[src/rtl/btn_conditioner.sv]
// Button conditioner: 2-flop sync, per-channel debounce and press pulses.
// Optional auto-repeat on btn_min/btn_sec when AUTO_REPEAT_EN is defined.
module btn_conditioner #(
  parameter int unsigned DEBOUNCE_CNT = 20,
  parameter int unsigned REPEAT_DELAY = 500,
  parameter int unsigned REPEAT_RATE  = 100
) (
  input  logic       clk,
  input  logic       rst,
  input  logic       btn_min,
  input  logic       btn_sec,
  input  logic       btn_start_stop,
  input  logic       btn_reset,
  output logic       btn_min_p,
  output logic       btn_sec_p,
  output logic       btn_start_stop_p,
  output logic       btn_reset_p,
  output logic [3:0] btn_held
);

  localparam int unsigned NCH = 4;
  localparam int unsigned CW  = 16;
  localparam logic [CW:0] DB_LIM = (CW+1)'(DEBOUNCE_CNT);

  logic [NCH-1:0] raw_c;
  logic [NCH-1:0] sync1_q, sync1_d;
  logic [NCH-1:0] sync2_q, sync2_d;
  logic [NCH-1:0] level_q, level_d;
  logic [NCH-1:0] pulse_q, pulse_d;
  logic [NCH-1:0] press_c;
  logic [CW-1:0]  cnt_q [NCH];
  logic [CW-1:0]  cnt_d [NCH];

  assign raw_c = {btn_reset, btn_start_stop, btn_sec, btn_min};

  // Debounce: count consecutive mismatch cycles, toggle level on reaching the limit
  always_comb begin : debounce_comb
    logic [CW:0] cnt_inc;
    sync1_d = raw_c;
    sync2_d = sync1_q;
    level_d = level_q;
    press_c = '0;
    cnt_inc = '0;
    for (int i = 0; i < NCH; i++) begin
      cnt_d[i] = '0;
      cnt_inc  = {1'b0, cnt_q[i]} + (CW+1)'(1);
      if (sync2_q[i] != level_q[i]) begin
        if (cnt_inc == DB_LIM) begin
          level_d[i] = ~level_q[i];
          press_c[i] = ~level_q[i];
        end else begin
          cnt_d[i] = cnt_inc[CW-1:0];
        end
      end
    end
  end

`ifdef AUTO_REPEAT_EN
  localparam logic [1:0] ST_IDLE   = 2'd0;
  localparam logic [1:0] ST_DELAY  = 2'd1;
  localparam logic [1:0] ST_REPEAT = 2'd2;
  localparam logic [CW:0] RD_LIM = (CW+1)'(REPEAT_DELAY);
  localparam logic [CW:0] RR_LIM = (CW+1)'(REPEAT_RATE);

  logic [1:0]    st_q   [2];
  logic [1:0]    st_d   [2];
  logic [CW-1:0] rcnt_q [2];
  logic [CW-1:0] rcnt_d [2];
  logic [1:0]    rep_c;

  // Repeat FSMs for min/sec; a debounced release always wins over a due repeat
  always_comb begin : repeat_comb
    logic [CW:0] rinc;
    rep_c = '0;
    rinc  = '0;
    for (int j = 0; j < 2; j++) begin
      st_d[j]   = st_q[j];
      rcnt_d[j] = rcnt_q[j];
      rinc      = {1'b0, rcnt_q[j]} + (CW+1)'(1);
      case (st_q[j])
        ST_IDLE: begin
          if (press_c[j]) begin
            st_d[j]   = ST_DELAY;
            rcnt_d[j] = '0;
          end
        end
        ST_DELAY: begin
          if (!level_d[j]) begin
            st_d[j]   = ST_IDLE;
            rcnt_d[j] = '0;
          end else if (rinc == RD_LIM) begin
            st_d[j]   = ST_REPEAT;
            rcnt_d[j] = '0;
            rep_c[j]  = 1'b1;
          end else begin
            rcnt_d[j] = rinc[CW-1:0];
          end
        end
        ST_REPEAT: begin
          if (!level_d[j]) begin
            st_d[j]   = ST_IDLE;
            rcnt_d[j] = '0;
          end else if (rinc == RR_LIM) begin
            rcnt_d[j] = '0;
            rep_c[j]  = 1'b1;
          end else begin
            rcnt_d[j] = rinc[CW-1:0];
          end
        end
        default: begin
          st_d[j]   = ST_IDLE;
          rcnt_d[j] = '0;
        end
      endcase
    end
    pulse_d = press_c | {2'b00, rep_c};
  end

  always_ff @(posedge clk) begin
    for (int j = 0; j < 2; j++) begin
      if (rst) begin
        st_q[j]   <= ST_IDLE;
        rcnt_q[j] <= '0;
      end else begin
        st_q[j]   <= st_d[j];
        rcnt_q[j] <= rcnt_d[j];
      end
    end
  end
`else
  always_comb begin : pulse_comb
    pulse_d = press_c;
  end
`endif

  always_ff @(posedge clk) begin
    if (rst) begin
      sync1_q <= '0;
      sync2_q <= '0;
      level_q <= '0;
      pulse_q <= '0;
      for (int i = 0; i < NCH; i++) cnt_q[i] <= '0;
    end else begin
      sync1_q <= sync1_d;
      sync2_q <= sync2_d;
      level_q <= level_d;
      pulse_q <= pulse_d;
      for (int i = 0; i < NCH; i++) cnt_q[i] <= cnt_d[i];
    end
  end

  assign btn_min_p        = pulse_q[0];
  assign btn_sec_p        = pulse_q[1];
  assign btn_start_stop_p = pulse_q[2];
  assign btn_reset_p      = pulse_q[3];
  assign btn_held         = level_q;

endmodule

[config.mk]
export PLATFORM = asap7
export DESIGN_NAME = btn_conditioner
export DESIGN_NICKNAME = d
export VERILOG_FILES = /design/src/rtl/btn_conditioner.sv
export SDC_FILE = /design/constraint.sdc
export NUM_CORES = 1
export LEC_CHECK = 0
export ABC_AREA = 1
export BUFFER_PORTS_ARGS = -buffer_cell BUFx2_ASAP7_75t_R
export CORE_UTILIZATION = 61
export CORNER = TC
export CTS_CLUSTER_SIZE = 30
export DETAILED_ROUTE_END_ITERATION = 8
export PLACE_DENSITY = 0.89
export SLEW_MARGIN = 10
export SYNTH_ARGS = -nofsm -noshare
export SYNTH_HDL_FRONTEND = slang
export SYNTH_SLANG_ARGS = --single-unit
[constraint.sdc]
# times in ps, capacitances in fF
create_clock -name clk -period 1010 [get_ports clk]
set_input_delay 151.5 -clock clk [delete_from_list [all_inputs] [get_ports clk]]
set_output_delay 151.5 -clock clk [all_outputs]
set_load 0.5 [all_outputs]
* Word level (Yosys, flattened, before mapping) *
Memory sizes are Yosys's and may differ from the RTL's.
Index checks and enable logic that the tools add are counted.
Widths: inputs -> output; s select.

word-level totals
  register bits after elaboration = 16
  RAM bits = 64
  output and inout bits = 8
  memories kept = 1

memory list
  memory  words  bits a word  read ports  clocked after Yosys merged registers in  write ports  line  text
  cnt_q   4      16           4           0                                        4            31    logic [CW-1:0] cnt_q [NCH];

cells by class
  add/sub/neg operators = 4
  equality and inequality tests = 8
  mux-type cells = 15
  bitwise operators = 16
  reduce and logical (&&, ||, !) cells = 8

operators by type and width
  cell                   number
  $mux 16                12
  $add 16x1->17 const B  4
  $eq 17x5->1 const B    4
  $not 1->1              12
  $reduce_or 3->1        4
  $reduce_and 2->1       4
  $ne 1x1->1             4
  $or 1x1->1             4
  $mux 1                 3

* Logic depth before layout (Yosys ltp) *
Gate-level depths: netlist of the first run.

  depth in word-level cells = 5
  mapped depth = 12
  gate-level depth less buffers = 11

* Least setup slack after synthesis of the first run *
Ideal clock, no wire load.

  path kind = input to register
  start = input port rst
  end = memory cnt_q[2][10]
  setup time = 20.6 ps
  data arrival time = 344.0 ps
  data required time = 989.4 ps
  slack = 645.4 ps
  stages = 8
  buffers on the path = 3
  cell sequence = BUFx8 INVx1 BUFx2 OA21x2 OA21x2 OAI21x1 BUFx4f NOR2x1

RTL lines
  item             line  text
  start, declared  9     input logic rst,
  end, declared    31

==> results of run 1 <==
[placed cells by master, fill, tap and decap left out, types with 3 or more instances in the layout]
cell type / n
OA21x2: 8
INVx1: 77
OR2x2: 5
OA211x2: 3
AND2x2: 19
AND4x1: 4
NOR2x1: 110
NAND2x2: 11
AND3x1: 21
OAI21x1: 34
OR3x1: 5
DFFHQNx1: 80
NAND2x1: 56
XOR2x2: 24
NOR3x1: 10
NOR2x2: 19
AO21x1: 3
XNOR2x2: 6
BUFx2: 25
NAND3x1: 13
AOI21x1: 14
BUFx10: 3
[critical path, stage by stage (launching register included)]
cell      delay, ps
DFFHQNx1         73
NOR2x2           26
NAND2x2          31
NOR2x2           35
NAND2x2          24
XOR2x2           34
INVx2            14
OAI21x1          15
NOR2x1           14
NAND2x1          12
OAI21x1         118
NOR2x1           32
[metal layers]
metal / up-vias / wire length (um) / part of all wire
M1: 1681 / - / -
M2: 2045 / 373 / 0.41
M3: 98 / 464 / 0.51
M4: 16 / 56 / 0.062
M5: 0 / 14 / 0.015
M6: 0 / 0 / 0
M7: - / 0 / 0
[flip-flops by register name (all words and copies together) (netlist names)]
signal    flops
cnt_q        64
pulse_q       4
sync1_q       4
btn_held      4
sync2_q       4
[worst max path at each step]
stage          cells past startpoint  slack [ps]   startpoint      endpoint
2_1_floorplan                      8         645          rst  cnt_q[2][10]
3_3_place_gp                      11         588  cnt_q[3][0]   cnt_q[3][0]
3_5_place_dp                      11         576  cnt_q[3][0]   cnt_q[3][2]
4_1_cts                           10         570  cnt_q[3][0]   cnt_q[3][2]
5_1_grt                           10         544  cnt_q[3][0]   cnt_q[3][3]
6_report                          11         565  cnt_q[3][0]   cnt_q[3][4]
[stage by stage]
stage	cell area (um2)	utilization	power [W]	cells	setup slack (ps)
finish	71.6	0.666	0.000152	633	565
global route	71.6	0.666	0.000156	633	544
CTS	71.6	0.666	0.000153	633	570
detailed placement	70.0	0.652	0.000101	617	576
global placement	70.0	0.652	0.000101	617	588
floorplan	67.7	-	0.000101	534	645
[final cells by class]
class,count,area share
Timing Repair Buffer,13,0.0132
Tap cell,76,0.0310
Multi-Input combinational cell,370,0.560
Inverter,78,0.0479
Clock buffer,15,0.0208
Sequential cell,80,0.326
Clock inverter,1,0.00102
[cell families after synthesis]
kind of cell,count (synthesis),share of synthesized area
AND/OR/NAND/NOR,275,0.410
buffers and inverters,84,0.0627
flip-flops,80,0.345
AO/OA/AOI/OAI,63,0.106
XOR/XNOR,32,0.0763
[power by group through the flow]
stage               Combinational [W]  Sequential, W  Clock [W]
global route               0.00000336      0.0000938  0.0000589
detailed placement         0.00000322      0.0000981          0
finish                     0.00000321      0.0000938  0.0000553
floorplan                  0.00000318      0.0000980          0
CTS                        0.00000322      0.0000938  0.0000557
global placement           0.00000318      0.0000981          0
==> results_dict.tcl, run 1 <==
set metrics [dict create \
    dp_hpwl_um 715 \
    seq_area_um2 23.3 \
    wirelength_um 909 \
    r2r-start "cnt_q[3][0]" \
    worstMarginPinSlew_ps 271 \
    status "finished, final reports clean" \
    drv_slew 0 \
    ir_drop_v 0.000872 \
    yosysMostFrequentCell "NOR2x1" \
    m2_usage 0.179 \
    grt_use_total 0.0801 \
    grt_first_pass_wirelength_mm 1.63 \
    max_clock_freq_ghz 2.25 \
    nNetsFinal 558 \
    p_sw_frac 0.218 \
    cp-end-kind "flip-flop" \
    cts_resized 0 \
    final_hold_viol_count 0 \
    cp.required_ps 1070 \
    power_frac_seq 0.616 \
    setup_viol 0 \
    die_h_um 12.5 \
    net-switching-power_w 0.0000331 \
    syn_inst 534 \
    yosys_most_used_dff "DFFHQNx1" \
    fill_cells 554 \
    synth_top_area_cell "DFFHQNx1" \
    place.gp.congestion 0.523 \
    setup.reg_to_reg.worst_slack_ps 565 \
    synthArstFlopShare 0 \
    combPwrFrac 0.021 \
    grt_busiest_layer "M2" \
    critPathKind "flip-flop to flip-flop" \
    syn_area_um2 67.7 \
    path_clk_slew_ps 39 \
    drt_iter0_drc 35 \
    cellInternalPower_w 0.000119 \
    area_delta_synth_final_pct 5.77 \
    dieArea_um2 157 \
    multi_input_area_um2 40.1 \
    hold_ws_ps 42.8 \
    min_path_type "flip-flop to flip-flop" \
    fin_setup_tns_ps 0 \
    clock-sinks 80 \
    drv_cap 0 \
    syn_nets 540 \
    num_vias 3840 \
    grt_overflow 0 \
    p_clk_frac 0.363 \
    fp-row-count 38 \
    postCtsSetupRepairBufs 0 \
    wl_per_cell_um 1.44 \
    cts_hold_buffers 0 \
    cts_made_buffers 9 \
    drc_errors 0 \
    worstSetupStartpointType "flip-flop" \
    diodes 0 \
    clk_latency_ps 66 \
    min_period_over_period 0.440 \
    ys_ff_latch 80 \
    synth_top_area_frac 0.345 \
    timing.rr.end "cnt_q[3][4]" \
    coreArea_um2 107 \
    hold_path_depth 1 \
    rsz0062_at_grt "no" \
    critPathArrivalTime_ps 504 \
    cp_max_fo 16 \
    layout-drive-gt1-share 0.228 \
    powerDensity_nw_per_um2 2130 \
    hold_start "sync1_q[2]" \
    cts_tree "done" \
    grt_pass1_vias 3854 \
    portBuffers 13 \
    via_per_inst 6.07 \
    clockRootBuffer "BUFx2" \
    grt_util_m3 0.165 \
    dr.pass1.iters 3 \
    fin_skew_ps 6.72 \
    grt_max_degree 17 \
    yosys-top-cells-count "NOR2x1 (110), DFFHQNx1 (80), INVx1 (77)" \
    min_to "sync2_q[2]" \
    synth.area.top_cells "DFFHQNx1 (34%), NOR2x1 (14%), NAND2x1 (7.2%), OAI21x1 (5.9%), XOR2x2 (5.7%)" \
    p_leak_nw 63.1 \
    die_w_um 12.5 \
    yosysUniqueCellTypes 30 \
    htreeDepth 3 \
    pin_count 14 \
    synth_area_per_cell_um2 0.127 \
    seq_area_frac_synth 0.345 \
    slew_headroom 0.153 \
    clk_path_buf_depth 2 \
    use_m4 0.0260 \
    reg2regPathDepth 11 \
    ys_warn_count 1 \
    min_period_ps 445 \
    start_util 0.630 \
    ant_nets 0 \
]
Power figures use the tool's default switching activity.
==> run 2: changes to the inputs <==
==> constraint.sdc (replaced) <==
# times in ps, capacitances in fF
create_clock -name clk -period 430 [get_ports clk]
set_input_delay 64.5 -clock clk [delete_from_list [all_inputs] [get_ports clk]]
set_output_delay 64.5 -clock clk [all_outputs]
set_load 0.5 [all_outputs]
==> run 2 against run 1 <==
  * Final cell count increased by 0.16%
  * Maximum frequency increased by 15%
  * Final area increased by 0.63%
  * Clock skew increased by 0.30 ps
  * Setup slack got worse by 520 ps
  * Worst hold slack got worse by 32 ps
  * Critical endpoint is now cnt_q[3][15]
  * Register-to-register slack got worse by 520 ps
  * Sequential share of layout area decreased by 0.20 points
==> results_dict.tcl, run 2 (synthesis gave the netlist of run 1 again) <==
set metrics [dict create \
    post-place-ws_ps 54.6 \
    ir_drop_v 0.00254 \
    nNetsFinal 559 \
    cts_resized 0 \
    grt_use_total 0.0776 \
    area_delta_synth_final_pct 6.44 \
    cp-end-kind "flip-flop" \
    p_leak_nw 64.0 \
    max_clock_freq_ghz 2.60 \
    critPathKind "flip-flop to flip-flop" \
    diodes 0 \
    fill_cells 509 \
    fp-row-count 38 \
    dr.pass1.iters 3 \
    fin_setup_tns_ps 0 \
    cpPeakStageDelay_ps 74 \
    m3_wirelength_um 461 \
    wl_m2_um 378 \
    start_util 0.630 \
    cellInternalPower_w 0.000294 \
    critPathArrivalTime_ps 436 \
    dpl-instance-area_um2 70.2 \
    grt_max_degree 15 \
    clk_latency_ps 67 \
    wirelength_um 900 \
    layout_common_cells "NOR2x1 (110), DFFHQNx1 (80), INVx1 (77)" \
    net-switching-power_w 0.0000826 \
    postCtsSetupRepairBufs 0 \
    dieArea_um2 157 \
    dp.cells 618 \
    grt_first_pass_wirelength_mm 1.60 \
    pin_count 14 \
    grt_pass1_vias 3886 \
    grt_overflow 0 \
    min_period_over_period 0.896 \
    path_buf_inv 2 \
    cts_hold_buffers 0 \
    coreArea_um2 107 \
    final_hold_viol_count 0 \
    dr_wl_m4_um 42 \
    rsz0062_at_grt "no" \
    layout-drive-gt1-share 0.229 \
    slowest_stage "DFFHQNx1" \
    cts_tree "done" \
    min_path_type "input pin to flip-flop" \
    cp_max_fo 14 \
    dp_hpwl_um 718 \
    num_vias 3943 \
    wl_per_cell_um 1.42 \
    largest_reg_flops 64 \
    status "finished, final reports clean" \
    die_w_um 12.5 \
    path_cells "NOR2x2 -> NAND2x2 -> NOR2x2 -> INVx1 -> NAND2x1 -> NAND2x1 -> NOR2x1 -> NAND3x1 -> OAI21x1 -> BUFx6f -> NOR2x1" \
    via_per_inst 6.22 \
    cts_made_buffers 9 \
    ant_nets 0 \
    worstSetupStartpointType "flip-flop" \
    final_common_cell "NOR2x1" \
    setup_ws_ps 44.9 \
    clk_path_buf_depth 2 \
    setup_viol 0 \
    powerDensity_nw_per_um2 5230 \
    die_h_um 12.5 \
    portBuffers 13 \
    htreeDepth 3 \
    cp.required_ps 481 \
    critPathTopFamily "simple AND/OR/NAND/NOR gates" \
    final_cells 634 \
    drc_errors 0 \
    worstMarginPinSlew_ps 154 \
    place.gp.congestion 0.525 \
    drv_cap 0 \
    p_sw_frac 0.219 \
    drt_iter0_drc 61 \
    fin_skew_ps 7.02 \
    regMostFlops "cnt_q" \
    design_area_um2 72.0 \
    power_frac_seq 0.584 \
    combPwrFrac 0.020 \
    slew_headroom 0.519 \
    min_period_ps 385 \
    clockRootBuffer "BUFx2" \
    clock-sinks 80 \
    p_clk_frac 0.395 \
    drv_slew 0 \
    path_clk_slew_ps 39 \
]
-- run 2: cell types whose count changed in the layout (fill, tap and decap cells not counted), sizes merged --
cell / change
INV: +1
-- run 2: cell type report --
type / count / area [um2] / area share
well taps: 76 / 2.22 / 0.0308
repair buffers: 14 / 1.09 / 0.0152
clock buffers: 14 / 1.69 / 0.0235
multi-input cells: 370 / 40.1 / 0.557
flip-flops and latches: 80 / 23.3 / 0.324
inverters: 78 / 3.43 / 0.0476
clock inverters: 2 / 0.175 / 0.00243
-- run 2: path summary, 6_finish.rpt --
kind	startpoint	endpoint	slack (ps)	cells after the start
worst min-delay path	btn_sec	sync1_q[1]	11	2
worst min register to register	sync1_q[0]	sync2_q[0]	43	1
worst max-delay path	cnt_q[3][0]	cnt_q[3][15]	45	11
worst max register to register	cnt_q[3][0]	cnt_q[3][15]	45	11
-- run 2: power by group through the flow --
stage               combinational [W]  sequential, W  clock [W]
global route               0.00000804       0.000220   0.000157
CTS                        0.00000775       0.000220   0.000150
finish                     0.00000771       0.000220   0.000149
floorplan                  0.00000741       0.000230          0
global placement           0.00000759       0.000230          0
detailed placement         0.00000773       0.000230          0
-- run 2: worst reg2reg max path, stage delays in order, from the launching register on --
cell	delay (ps)
DFFHQNx1	74
NOR2x2	26
NAND2x2	30
NOR2x2	36
INVx1	32
NAND2x1	25
NAND2x1	21
NOR2x1	19
NAND3x1	19
OAI21x1	27
BUFx6f	40
NOR2x1	21
-- run 2: routing by layer --
metal | vias to the layer above | GRT usage | part of all wire
M2 | 2154 | 0.171 | 0.42
M3 | 92 | 0.163 | 0.51
M4 | 16 | 0.0221 | 0.047
M1 | 1681 | - | -
M7 | - | 0 | 0
M5 | 0 | 0.0213 | 0.019
M6 | 0 | 0 | 0
-- run 2: per-stage QoR --
stage	util	hold WS (ps)	power, W
global route	0.670	2.13	0.000385
floorplan	-	48.2	0.000238
detailed placement	0.653	49.8	0.000238
global placement	0.653	49.0	0.000238
finish	0.670	11.3	0.000377
CTS	0.670	9.56	0.000378
